`src/rtl/m68k_periph_waitgen.sv`:
```
// Wait-state and DTACK-trigger generator for the m68kdecoder peripheral chip selects.
// Optional watchdog: define WAITGEN_TIMEOUT_EN to force ERR when SETUP/STROBE exceeds TIMEOUT cycles.
module m68k_periph_waitgen #(
    parameter int unsigned WAIT_CS0 = 2,
    parameter int unsigned WAIT_CS1 = 3,
    parameter int unsigned WAIT_CS2 = 4,
    parameter int unsigned WAIT_CS3 = 6,
    parameter int unsigned TIMEOUT  = 64
) (
    input  logic       clk16,
    input  logic       reset_n,
    input  logic       as_n,
    input  logic       rw,
    input  logic       uds_n,
    input  logic       lds_n,
    input  logic [3:0] cs,
    input  logic       periph_rdy_n,
    output logic       dtack_trig,
    output logic [3:0] per_cs_n,
    output logic       per_rd_n,
    output logic       per_wr_n,
    output logic [1:0] per_be_n,
    output logic       berr_req,
    output logic       busy
);

    typedef enum logic [2:0] {
        S_IDLE   = 3'd0,
        S_SETUP  = 3'd1,
        S_STROBE = 3'd2,
        S_ACK    = 3'd3,
        S_HOLD   = 3'd4,
        S_ERR    = 3'd5
    } state_t;

    localparam logic [3:0] W_CS0 = 4'(WAIT_CS0);
    localparam logic [3:0] W_CS1 = 4'(WAIT_CS1);
    localparam logic [3:0] W_CS2 = 4'(WAIT_CS2);
    localparam logic [3:0] W_CS3 = 4'(WAIT_CS3);

    function automatic logic cs_is_multi(input logic [3:0] v);
        return (v & (v - 4'd1)) != 4'd0;
    endfunction

    function automatic logic cs_is_onehot(input logic [3:0] v);
        return (v != 4'd0) && !cs_is_multi(v);
    endfunction

    function automatic logic [1:0] cs_encode(input logic [3:0] v);
        logic [1:0] r;
        case (v)
            4'b0001: r = 2'd0;
            4'b0010: r = 2'd1;
            4'b0100: r = 2'd2;
            4'b1000: r = 2'd3;
            default: r = 2'd0;
        endcase
        return r;
    endfunction

    function automatic logic [3:0] idx_decode(input logic [1:0] idx);
        logic [3:0] r;
        case (idx)
            2'd0:    r = 4'b0001;
            2'd1:    r = 4'b0010;
            2'd2:    r = 4'b0100;
            2'd3:    r = 4'b1000;
            default: r = 4'b0000;
        endcase
        return r;
    endfunction

    function automatic logic [3:0] wait_for(input logic [1:0] idx);
        logic [3:0] r;
        case (idx)
            2'd0:    r = W_CS0;
            2'd1:    r = W_CS1;
            2'd2:    r = W_CS2;
            2'd3:    r = W_CS3;
            default: r = W_CS0;
        endcase
        return r;
    endfunction

    state_t     state_q, state_d;
    logic [1:0] idx_q, idx_d;
    logic       rw_q, rw_d;
    logic [1:0] be_q, be_d;
    logic [3:0] cnt_q, cnt_d;
    logic       timeout_s;

    logic       dtack_q, dtack_d;
    logic [3:0] cs_n_q, cs_n_d;
    logic       rd_n_q, rd_n_d;
    logic       wr_n_q, wr_n_d;
    logic [1:0] be_n_q, be_n_d;
    logic       berr_q, berr_d;
    logic       busy_q, busy_d;

`ifdef WAITGEN_TIMEOUT_EN
    localparam logic [7:0] TMO = 8'(TIMEOUT);

    logic [7:0] wdog_q, wdog_d;
    logic [7:0] wdog_inc_s;

    assign wdog_inc_s = wdog_q + 8'd1;
    assign timeout_s  = ((state_q == S_SETUP) || (state_q == S_STROBE)) && (wdog_inc_s == TMO);

    // Watchdog next value: cleared in IDLE, counting in SETUP/STROBE, frozen elsewhere.
    always_comb begin
        wdog_d = wdog_q;
        case (state_q)
            S_IDLE:            wdog_d = 8'd0;
            S_SETUP, S_STROBE: wdog_d = wdog_inc_s;
            default:           wdog_d = wdog_q;
        endcase
    end

    // Watchdog register.
    always_ff @(posedge clk16) begin
        if (!reset_n) begin
            wdog_q <= 8'd0;
        end else begin
            wdog_q <= wdog_d;
        end
    end
`else
    assign timeout_s = 1'b0;
`endif

    // Bus-cycle state machine next-state and latch control.
    always_comb begin
        state_d = state_q;
        idx_d   = idx_q;
        rw_d    = rw_q;
        be_d    = be_q;
        cnt_d   = cnt_q;
        case (state_q)
            S_IDLE: begin
                if (!as_n && cs_is_onehot(cs)) begin
                    idx_d   = cs_encode(cs);
                    rw_d    = rw;
                    be_d    = {uds_n, lds_n};
                    state_d = S_SETUP;
                end else if (!as_n && cs_is_multi(cs)) begin
                    state_d = S_ERR;
                end else begin
                    state_d = S_IDLE;
                end
            end
            S_SETUP: begin
                if (as_n) begin
                    state_d = S_IDLE;
                end else begin
                    cnt_d   = wait_for(idx_q);
                    state_d = S_STROBE;
                end
            end
            S_STROBE: begin
                // cnt_q == 0 only occurs while cs[3] is parked waiting for ready
                if (as_n) begin
                    state_d = S_IDLE;
                end else if ((cnt_q <= 4'd1) && ((idx_q != 2'd3) || !periph_rdy_n)) begin
                    cnt_d   = 4'd0;
                    state_d = S_ACK;
                end else begin
                    cnt_d   = (cnt_q == 4'd0) ? 4'd0 : cnt_q - 4'd1;
                    state_d = S_STROBE;
                end
            end
            S_ACK:   state_d = S_HOLD;
            S_HOLD:  state_d = as_n ? S_IDLE : S_HOLD;
            S_ERR:   state_d = as_n ? S_IDLE : S_ERR;
            default: state_d = S_IDLE;
        endcase
        if (timeout_s && !as_n) begin
            state_d = S_ERR;
        end else begin
            state_d = state_d;
        end
    end

    // Output decode from the next state so the registered outputs track the state register.
    always_comb begin
        dtack_d = 1'b0;
        cs_n_d  = 4'hF;
        rd_n_d  = 1'b1;
        wr_n_d  = 1'b1;
        be_n_d  = 2'b11;
        berr_d  = 1'b0;
        busy_d  = 1'b1;
        case (state_d)
            S_IDLE: busy_d = 1'b0;
            S_SETUP: begin
                cs_n_d = ~idx_decode(idx_d);
                be_n_d = be_d;
            end
            S_STROBE, S_ACK, S_HOLD: begin
                cs_n_d  = ~idx_decode(idx_d);
                be_n_d  = be_d;
                rd_n_d  = ~rw_d;
                wr_n_d  = rw_d;
                dtack_d = (state_d == S_ACK);
            end
            S_ERR:   berr_d = 1'b1;
            default: busy_d = 1'b0;
        endcase
    end

    // State, latched cycle attributes and registered outputs.
    always_ff @(posedge clk16) begin
        if (!reset_n) begin
            state_q <= S_IDLE;
            idx_q   <= 2'd0;
            rw_q    <= 1'b0;
            be_q    <= 2'b11;
            cnt_q   <= 4'd0;
            dtack_q <= 1'b0;
            cs_n_q  <= 4'hF;
            rd_n_q  <= 1'b1;
            wr_n_q  <= 1'b1;
            be_n_q  <= 2'b11;
            berr_q  <= 1'b0;
            busy_q  <= 1'b0;
        end else begin
            state_q <= state_d;
            idx_q   <= idx_d;
            rw_q    <= rw_d;
            be_q    <= be_d;
            cnt_q   <= cnt_d;
            dtack_q <= dtack_d;
            cs_n_q  <= cs_n_d;
            rd_n_q  <= rd_n_d;
            wr_n_q  <= wr_n_d;
            be_n_q  <= be_n_d;
            berr_q  <= berr_d;
            busy_q  <= busy_d;
        end
    end

    assign dtack_trig = dtack_q;
    assign per_cs_n   = cs_n_q;
    assign per_rd_n   = rd_n_q;
    assign per_wr_n   = wr_n_q;
    assign per_be_n   = be_n_q;
    assign berr_req   = berr_q;
    assign busy       = busy_q;

endmodule

```
`config.mk`:
```
export PLATFORM = asap7
export DESIGN_NAME = m68k_periph_waitgen
export DESIGN_NICKNAME = d
export VERILOG_FILES = /design/src/rtl/m68k_periph_waitgen.sv
export SDC_FILE = /design/constraint.sdc
export NUM_CORES = 1
export LEC_CHECK = 0
export BUFFER_PORTS_ARGS = -buffer_cell BUFx2_ASAP7_75t_R
export CORE_MARGIN = 1.5
export CORE_UTILIZATION = 51
export CORNER = WC
export DETAILED_ROUTE_END_ITERATION = 12
export GPL_TIMING_DRIVEN = 0
export PLACE_DENSITY = 0.8
export RECOVER_POWER = 100
export REMOVE_ABC_BUFFERS = 1
export SLEW_MARGIN = 20
export SYNTH_ARGS = -nofsm -noshare
export SYNTH_HDL_FRONTEND = slang
export SYNTH_SLANG_ARGS = --single-unit
```
`constraint.sdc`:
```
# times in ps, capacitances in fF
create_clock -name clk16 -period 355 [get_ports clk16]
set_input_delay 35.5 -clock clk16 [delete_from_list [all_inputs] [get_ports clk16]]
set_output_delay 35.5 -clock clk16 [all_outputs]
set_load 5 [all_outputs]
```
==> impl_results.md, run 1 <==
- Leakage power: 0.282 uW
- Vias in the first global route: 1236
- Dominant cell type by area after synthesis: DFFHQNx1
- Fin Setup TNS: -478 ps
- Clock Sinks: 23
- Core area: 33.7 um^2
- Drt pass-1 iters: 4
- Worst-path cell chain: BUFx3, BUFx3, XNOR2x2, OR3x2, OA21x2, OR3x1
- Post-synthesis cell type count: 34
- Critical path's slowest cell: DFFHQNx1
- GRT Overall Usage: 5.03%
- Pin count of the biggest net entering global routing: 14
- Maxcap violations: 0
- Worst-path clk slew: 58 ps
- Setup ws final: -40.5 ps
- Final Critical Period: 395 ps
- Clock skew: 6.50 ps
- DR WL M3: 161 um
- Cells after synthesis: 142
- H-Tree Depth: 1
- Number of fill cells in the layout: 166
- First-pass GRT wire length: 523 um
- Final non-filler cell total: 219
- Wl on M2: 125 um
- Area share of the largest cell type after synthesis: 36.7%
- Clock Root Buffer: BUFx2
- Global placement routability congestion: 0.483
- Die height: 8.98 um
- Slew headroom: 65.1%
- DR WL M4: 26 um
- Most frequent cell after synthesis: INVx1
- Post-synth top cells: INVx1 (25), DFFHQNx1 (23), OR3x1 (10)
- Inserted Clock Buffers: 3
- Top area cells in the synthesized netlist: DFFHQNx1 (37%), AO211x2 (7.7%), INVx1 (6.0%)
- Synth Area per Inst: 0.129 um^2
- Final HPWL DP: 231 um
- CP Class: reg -> reg
- Area of the mapped netlist: 18.3 um^2
- Hold_ws: 6.14 ps
- Final hold vios: 0
- Insertion delay to the later sink of the worst-skew pair: 71 ps
- Routed len/inst: 1.49 um
- Status: finished, violations left
- Ports: 22
- Site row count: 21
- Tot Pwr: 145 uW
- CP Launch Type: flop
- CP most frequent cell: BUFx3
- Final nets: 189
- Count of pins over their slew limit: 0
- Unrepaired setup endpoints after global routing: yes
- Final period utilization: 111%
- Post-DP Area: 20.5 um^2
- # diodes: 0
- Cell family with most CP delay: simple AND/OR/NAND/NOR gates
- Starting DRT DRC Count: 41
- DRC violations left: 0
- VDD IR max: 2.26 mV
- Routed Antenna Nets: 0
- Via/cell ratio: 6.10
- # hold bufs at CTS: 0
- Worst-Margin Slew: 112 ps
- CP max stage delay: 113 ps
- Peak Freq: 2530 MHz
- Seq/Total Area, Yosys: 36.7%
- Max FO, Critical Path: 5
- FFs w/ async S/R, synth: 0%
- Design area: 22.6 um^2
- Share of layout cells above drive strength 1: 49.2%
- Min-Delay Path Class: in -> reg
- Crit path DAT: 468 ps
- Worst endpoint required time: 427 ps
- Via count: 1335
- Clock buffer depth: 2
- Synth warnings: 1
- CTS tree: built
- WP buf/inv: 2
- Drt total wl: 326 um
- Port-buffer cells: 21
- Die X: 8.98 um
- Synth-to-Final Area Change: 23.9%
- Final setup viols: 18
- #FFs+latches synth: 23
- Cell total after placement: 199
- Top_reg_cell synth: DFFHQNx1
- GR Overflow Total: 0
- Worst Setup End Kind: flop
- Initial Util: 54.2%
- Pwr/cell area: 6420 nW/um^2
- Die area: 80.7 um^2
- Failing checks: setup timing
==> placed cells by master (no fill, tap or decap), types with 6 or more instances in the layout <==
master	netlist	routed
AO211x2	6	6
OA21x2	7	7
DFFHQNx1	23	23
BUFx3	0	8
AND2x2	9	9
INVx1	25	23
OR3x1	10	9
AND3x1	6	6
AOI21x1	6	6
BUFx2	4	30
AO21x1	6	6
==> cell type report <==
| cell class | count | area (um^2) | share of cell area (%) |
|---|---|---|---|
| sequential | 23 | 6.71 | 29.7 |
| multi-input combinational | 87 | 10.1 | 44.7 |
| tap | 42 | 1.22 | 5.42 |
| clock buffer | 4 | 0.423 | 1.87 |
| inverter | 26 | 1.18 | 5.22 |
| timing repair buffer | 37 | 2.96 | 13.1 |
==> routing by layer <==
| metal | global-route usage, % | share of wire [%] | up-vias |
|---|---|---|---|
| M1 | - | - | 555 |
| M2 | 10.0 | 38 | 691 |
| M3 | 10.6 | 49 | 77 |
| M4 | 1.41 | 8.0 | 12 |
| M5 | 2.43 | 4.0 | 0 |
| M6 | 0 | 0 | 0 |
| M7 | 0 | 0 | - |
==> state kept, by name, summed over array words and instances, names as in the netlist <==
signal      cells
rw_q            1
per_cs_n        4
per_wr_n        1
idx_q           2
be_q            2
busy            1
per_be_n        2
cnt_q           4
dtack_trig      1
berr_req        1
state_q         3
per_rd_n        1
==> metrics by stage <==
stage	util, %	setup slack [ps]
6_report	67.1	-40.5
5_1_grt	67.1	-45.1
4_1_cts	65.7	-37.7
3_5_place_dp	60.7	-84.6
3_3_place_gp	60.7	-79.3
2_1_floorplan	-	-53.2
==> worst reg2reg max path, stage by stage (launching register included) <==
cell      delay, ps
DFFHQNx1        113
BUFx3            44
BUFx3            26
XNOR2x2          60
OR3x2            70
OA21x2           38
OR3x1            45
==> path summary, 6_finish.rpt <==
check	depth (start not counted)	end	slack, ps	start
setup / recovery	6	per_wr_n	-40	state_q[1]
hold / removal	2	dtack_trig	6	reset_n
setup reg to reg	6	per_wr_n	-40	state_q[1]
hold reg to reg	2	be_q[1]	114	be_q[1]
==> cells by family after synthesis <==
| family | share of synthesized area [%] |
|---|---|
| AOI/OAI and AO/OA | 25.8 |
| xor gates and xnor gates | 2.64 |
| adders and majority gates | 0.719 |
| buffers and inverters | 9.35 |
| DFF | 36.7 |
| and+or+nand+nor | 24.8 |
==> report_power, final <==
part	internal (uW)	total, uW	switching, uW
logic	20.4	43.0	22.4
registers	66.0	68.5	2.43
clock network	16.1	33.8	17.7
==> what timing repair did <==
action / in CTS / in global routing
setup buffers: 12 / 5
setup endpoints to repair: 20 / 18
hold endpoints to repair: 0 / 0
pin swaps: 12 / 5
gates resized for setup: 10 / 6
(Power assumes the default switching activity.)
==> inputs of run 2 (changes only) <==
- ABC_CLOCK_PERIOD_IN_PS: default -> 440
- CORE_UTILIZATION: 51 -> 55
- PLACE_DENSITY: 0.8 -> 0.82
- clock period: 355 -> 440 ps (I/O delays scaled with it)
==> run 2 against run 1 <==
The run now ends clean. Setup slack better by 54 ps. Flip-flop and latch count did not move. Wire length fell by 6.4%. Sequential power shrank 19%. Clock power fell by 37%. Utilization rose by 0.59 points. Register-to-register slack better by 54 ps. Count of clock-buffer cells in the layout did not move. Via count down 4.3%. Die area down 4.9%. Global-route usage is 0.19 points lower. Critical path type unchanged. Critical endpoint is now per_cs_n[2]. Highest routed layer unchanged.
==> impl_results.md, run 2 (same netlist as run 1, synthesis figures left out) <==
- Ports: 22 (unchanged)
- Commonest non-fill, non-tap cells in the layout: BUFx2 (27), INVx1 (24), DFFHQNx1 (23) (was BUFx2 (30), INVx1 (23), DFFHQNx1 (23))
- DRC violations left: 0 (unchanged)
- Final setup viols: 0 (was 18)
- WP buf/inv: 0 (was 2)
- Routed Antenna Nets: 0 (unchanged)
- Register share of total power: 52.1% (was 47.2%)
- Critical path's slowest cell: DFFHQNx1 (unchanged)
- Worst Setup End Kind: flop (unchanged)
- Pin count of the biggest net entering global routing: 13 (was 14)
- Cell family with most CP delay: simple AND/OR/NAND/NOR gates (unchanged)
- Clock buffer depth: 2 (unchanged)
- Routed len/inst: 1.50 um (was 1.49 um)
- DR WL M3: 144 um (was 161 um)
- H-Tree Depth: 1 (unchanged)
- Count of pins over their slew limit: 0 (unchanged)
- Min-Delay Path Class: in -> reg (unchanged)
- Hold_ws: 15.2 ps (was 6.14 ps)
- Core area: 30.9 um^2 (was 33.7 um^2)
- Maxcap violations: 0 (unchanged)
- Worst-path cell chain: AND2x4, AND4x1, AO211x2, XOR2x2, AO211x2 (was BUFx3, BUFx3, XNOR2x2, OR3x2, OA21x2, OR3x1)
- Die height: 8.76 um (was 8.98 um)
- Pwr/cell area: 5090 nW/um^2 (was 6420 nW/um^2)
- Drt pass-1 iters: 2 (was 4)
- Comb pwr share: 27.9% (was 29.6%)
- Vias in the first global route: 1184 (was 1236)
- Initial Util: 59.1% (was 54.2%)
- Inserted Clock Buffers: 3 (unchanged)
- Clock Root Buffer: BUFx2 (unchanged)
- Final Util: 67.7% (was 67.1%)
- Final Critical Period: 427 ps (was 395 ps)
- First-pass GRT wire length: 488 um (was 523 um)
- Via count: 1278 (was 1335)
- Starting DRT DRC Count: 47 (was 41)
- VDD IR max: 3.60 mV (was 2.26 mV)
- CP most frequent cell: AO211x2 (was BUFx3)
- Die area: 76.8 um^2 (was 80.7 um^2)
- GR Overflow Total: 0 (unchanged)
- Clock power frac: 20.1% (was 23.3%)
- Peak Freq: 2340 MHz (was 2530 MHz)
- Worst-Margin Slew: 134 ps (was 112 ps)
- CP Class: reg -> reg (unchanged)
- Fin Setup TNS: 0 ps (was -478 ps)
- Pint: 73.8 uW (was 102 uW)
- Multi-input logic area: 9.84 um^2 (was 10.1 um^2)
- CP Launch Type: flop (unchanged)
- Share of layout cells above drive strength 1: 41.5% (was 49.2%)
- CTS tree: built (unchanged)
- Insertion delay to the later sink of the worst-skew pair: 72 ps (was 71 ps)
- Clock Sinks: 23 (unchanged)
- Number of fill cells in the layout: 160 (was 166)
- GRT Overall Usage: 4.85% (was 5.03%)
- Worst-path clk slew: 59 ps (was 58 ps)
- Net Switching: 32.5 uW (was 42.5 uW)
- Final hold vios: 0 (unchanged)
- Slew headroom: 58.0% (was 65.1%)
- # hold bufs at CTS: 0 (unchanged)
- # diodes: 0 (unchanged)
- Unrepaired setup endpoints after global routing: no (was yes)
- Die X: 8.76 um (was 8.98 um)
- Drt total wl: 305 um (was 326 um)
- CP max stage delay: 109 ps (was 113 ps)
- Max FO, Critical Path: 8 (was 5)
- Site row count: 20 (was 21)
- Global placement routability congestion: 0.495 (was 0.483)
- Port-buffer cells: 21 (unchanged)
- Final nets: 176 (was 189)
- Leakage power: 0.247 uW (was 0.282 uW)
- Clock skew: 6.95 ps (was 6.50 ps)
- Wl on M2: 123 um (was 125 um)
- Status: finished, final reports clean (was finished, violations left)
- Final period utilization: 97.0% (was 111%)
- DR WL M4: 19 um (was 26 um)
- Tot Pwr: 107 uW (was 145 uW)
- Most common cell after layout, fill and taps aside: BUFx2 (unchanged)
- Crit path DAT: 483 ps (was 468 ps)
- Synth-to-Final Area Change: 14.7% (was 23.9%)
- Worst endpoint required time: 497 ps (was 427 ps)
- Register area: 6.71 um^2 (unchanged)
- Via/cell ratio: 6.26 (was 6.10)
- Final HPWL DP: 232 um (was 231 um)
- Switching share of power: 30.5% (was 29.3%)
==> run 2: worst paths after layout <==
kind                   start           to  slack, ps  cells past startpoint
setup / recovery  state_q[2]  per_cs_n[2]         13                      5
hold / removal       reset_n   dtack_trig         15                      2
setup reg to reg  state_q[2]  per_cs_n[2]         13                      5
hold reg to reg      be_q[0]      be_q[0]        115                      2
==> run 2: area by class of cell <==
| type | count | share of cell area (%) |
|---|---|---|
| multi-input cells | 87 | 47.0 |
| flip-flops and latches | 23 | 32.0 |
| well taps | 40 | 5.57 |
| clock buffers | 4 | 1.39 |
| inverters | 26 | 5.57 |
| repair buffers | 24 | 8.43 |
==> run 2: worst reg2reg max path, delay by kind of cell, from the launching register on <==
kind / cells / stage delay (ps)
xor gates and xnor gates: 1 / 54
DFF: 1 / 109
AOI/OAI and AO/OA: 2 / 118
and+or+nand+nor: 2 / 132
==> run 2: per-stage QoR <==
step	setup slack [ps]	instances	cell area, um^2
after floorplan	31.8	136	17.7
after global placement	5.18	197	20.4
after detailed placement	3.80	197	20.4
after CTS	7.03	202	20.8
after global routing	1.33	204	20.9
final	13.4	204	20.9
==> run 2: per-layer routing <==
metal,up-vias,global-route usage (%),part of all wire [%]
M7,-,0,0
M6,0,0,0
M5,0,2.73,5.6
M4,15,1.44,6.2
M3,55,9.68,47
M2,678,9.90,40
M1,530,-,-
==> run 2: power by group through the flow <==
stage          combinational [uW]  sequential [uW]  clock (uW)
6_report                     29.7             55.5        21.4
2_1_floorplan                22.7             57.5           0
5_1_grt                      31.0             55.7        22.8
4_1_cts                      29.3             55.5        21.7
3_5_place_dp                 28.8             57.8           0
3_3_place_gp                 28.3             57.8           0
==> run 2: timing repair <==
item	CTS	global route
endpoints found under the hold margin	0	0
resized for setup	0	1
setup buffers	1	2
setup endpoints to repair	4	6
==> inputs of run 3 (changes only) <==
- CORE_UTILIZATION: 55 -> 35
- PLACE_DENSITY: 0.82 -> 0.58
- TNS_END_PERCENT: default -> 10
==> run 3 against run 2 <==
Clock power is 29% higher. Count of clock-buffer cells in the layout stayed put. Sequential power hardly changed. Total power is 5.4% higher. Flip-flop and latch count stayed put. First-iteration DRC count is 11% lower. Largest cell class unchanged. Clock skew is 0.48 ps higher. Wire length is 3.0% higher. Design area is 1.7% higher.
==> impl_results.md, run 3 (same netlist as run 1, synthesis figures left out) <==
- DR WL M3: 148 um (was 144 um)
- Final Critical Period: 422 ps (was 427 ps)
- Die X: 10.2 um (was 8.76 um)
- Clock Sinks: 23 (unchanged)
- Ports: 22 (unchanged)
- Status: finished, final reports clean (unchanged)
- Wl on M2: 132 um (was 123 um)
- Synth-to-Final Area Change: 16.6% (was 14.7%)
- DR WL M4: 16 um (was 19 um)
- VDD IR max: 1.01 mV (was 3.60 mV)
- Worst-Margin Slew: 142 ps (was 134 ps)
- Clock buffer depth: 2 (unchanged)
- Leakage power: 0.247 uW (about the same)
- Final HPWL DP: 249 um (was 232 um)
- Cell family with most CP delay: compound AO/OA/AOI/OAI gates (was simple AND/OR/NAND/NOR gates)
- Most common cell after layout, fill and taps aside: BUFx2 (unchanged)
- CP Class: reg -> reg (unchanged)
- Crit path DAT: 474 ps (was 483 ps)
- Via count: 1262 (was 1278)
- Count of pins over their slew limit: 0 (unchanged)
- Peak Freq: 2370 MHz (was 2340 MHz)
- CP max stage delay: 107 ps (was 109 ps)
- Final Util: 42.2% (was 67.7%)
- Final nets: 175 (was 176)
- Routed len/inst: 1.46 um (was 1.50 um)
- Port-buffer cells: 21 (unchanged)
- Share of layout cells above drive strength 1: 41.7% (was 41.5%)
- Final period utilization: 95.9% (was 97.0%)
- WP buf/inv: 2 (was 0)
- Site row count: 26 (was 20)
- Vias in the first global route: 1196 (was 1184)
- Worst endpoint required time: 492 ps (was 497 ps)
- CP Launch Type: flop (unchanged)
- Hold depth: 2 (unchanged)
- Fin Setup TNS: 0 ps (unchanged)
- Pin count of the biggest net entering global routing: 14 (was 13)
- Worst-path clk slew: 59 ps (about the same)
- Commonest non-fill, non-tap cells in the layout: BUFx2 (26), INVx1 (24), DFFHQNx1 (23) (was BUFx2 (27), INVx1 (24), DFFHQNx1 (23))
- DR top layer: M5 (unchanged)
- Drt total wl: 314 um (was 305 um)
- Via/cell ratio: 5.87 (was 6.26)
- Max FO, Critical Path: 6 (was 8)
- DRC violations left: 0 (unchanged)
- Hold Path End: dtack_trig (unchanged)
- Die area: 104 um^2 (was 76.8 um^2)
- Clock Root Buffer: BUFx2 (unchanged)
- CTS tree: built (unchanged)
- # hold bufs at CTS: 0 (unchanged)
- Global placement routability congestion: 0.485 (was 0.495)
- Worst-path cell chain: BUFx2, INVx1, OR3x1, OA211x2, XOR2x2, AO211x2 (was AND2x4, AND4x1, AO211x2, XOR2x2, AO211x2)
- Drt pass-1 iters: 4 (was 2)
- FF-to-FF End: per_cs_n[0] (was per_cs_n[2])
- Routed Antenna Nets: 0 (unchanged)
- Clock skew: 7.42 ps (was 6.95 ps)
- R2R Path Start: state_q[2] (unchanged)
- Final setup viols: 0 (unchanged)
- Initial Util: 36.2% (was 59.1%)
- Critical path's slowest cell: DFFHQNx1 (unchanged)
- Final hold vios: 0 (unchanged)
- Worst Setup End Kind: flop (unchanged)
- Final non-filler cell total: 215 (was 204)
- Maxcap violations: 0 (unchanged)
- Starting DRT DRC Count: 42 (was 47)
- Cell total after placement: 209 (was 197)
- Inserted Clock Buffers: 3 (unchanged)
- Insertion delay to the later sink of the worst-skew pair: 72 ps (about the same)
- Design area: 21.3 um^2 (was 20.9 um^2)
- GR Overflow Total: 0 (unchanged)
- GRT Overall Usage: 3.91% (was 4.85%)
- Pwr/cell area: 5270 nW/um^2 (was 5090 nW/um^2)
- Die height: 10.2 um (was 8.76 um)
- Hold Startpoint: reset_n (unchanged)
- H-Tree Depth: 1 (unchanged)
- Min-Delay Path Class: in -> reg (unchanged)
- Post-DP Area: 20.7 um^2 (was 20.4 um^2)
- # diodes: 0 (unchanged)
- Core area: 50.4 um^2 (was 30.9 um^2)
- Reg2reg setup slack: 18 ps (was 13 ps)
- First-pass GRT wire length: 529 um (was 488 um)
- Unrepaired setup endpoints after global routing: no (unchanged)
- Slew headroom: 55.6% (was 58.0%)
- Register-to-Register Path Depth: 6 (was 5)
run 3: cell types whose count changed in the layout (fill, tap and decap cells not counted), sizes merged:
cell | before | now
BUF | 28 | 27
run 3: layout make-up:
class                      count  area, um^2
multi-input combinational     87        9.80
timing repair buffer          23        1.68
fill                         265        29.1
inverter                      26        1.17
tap                           52        1.52
sequential                    23        6.71
clock buffer                   4       0.423
run 3: layer usage:
metal / global-route usage (%) / vias to the layer above
M3: 7.73 / 59
M6: 0 / 0
M5: 1.86 / 0
M7: 0 / -
M4: 0.836 / 15
M2: 8.57 / 660
M1: - / 528
run 3: what timing repair did:
item / in CTS / in global routing
cloned: 0 / 0
setup buffers: 1 / 1
gates resized for setup: 0 / 2
endpoints found under the setup margin: 6 / 6
run 3: worst max-delay path by stage:
stage,start,to,slack (ps),cells past startpoint
after floorplan,state_q[0],per_cs_n[0],32,5
after CTS,state_q[2],per_cs_n[0],0.1,5
after global placement,state_q[0],per_cs_n[1],2,5
final,state_q[2],per_cs_n[0],18,6
after global routing,state_q[2],per_cs_n[0],8,6
after detailed placement,state_q[0],per_cs_n[0],-0.2,5
run 3: worst register-to-register path, delay by kind of cell, from the launching register on:
| family | cells | stage delay (ps) |
|---|---|---|
| flip-flops | 1 | 107 |
| buffers and inverters | 2 | 67 |
| XOR/XNOR | 1 | 71 |
| AND/OR/NAND/NOR | 1 | 48 |
| AO/OA/AOI/OAI | 2 | 111 |
run 3: stage by stage:
stage | hold WS (ps) | total power, uW | setup slack, ps
floorplan | 46.9 | 80.2 | 31.8
global placement | 101 | 86.4 | 2.08
detailed placement | 103 | 86.8 | -0.175
CTS | 15.2 | 113 | 0.143
global route | 13.0 | 116 | 8.38
finish | 14.4 | 112 | 17.8
run 3: report_power, final:
part,switching [uW],leakage (uW),internal [uW],total (uW)
Clock,14.5,0.00707,13.0,27.5
Sequential,2.08,0.0675,53.3,55.4
Combinational,16.2,0.173,13.0,29.4
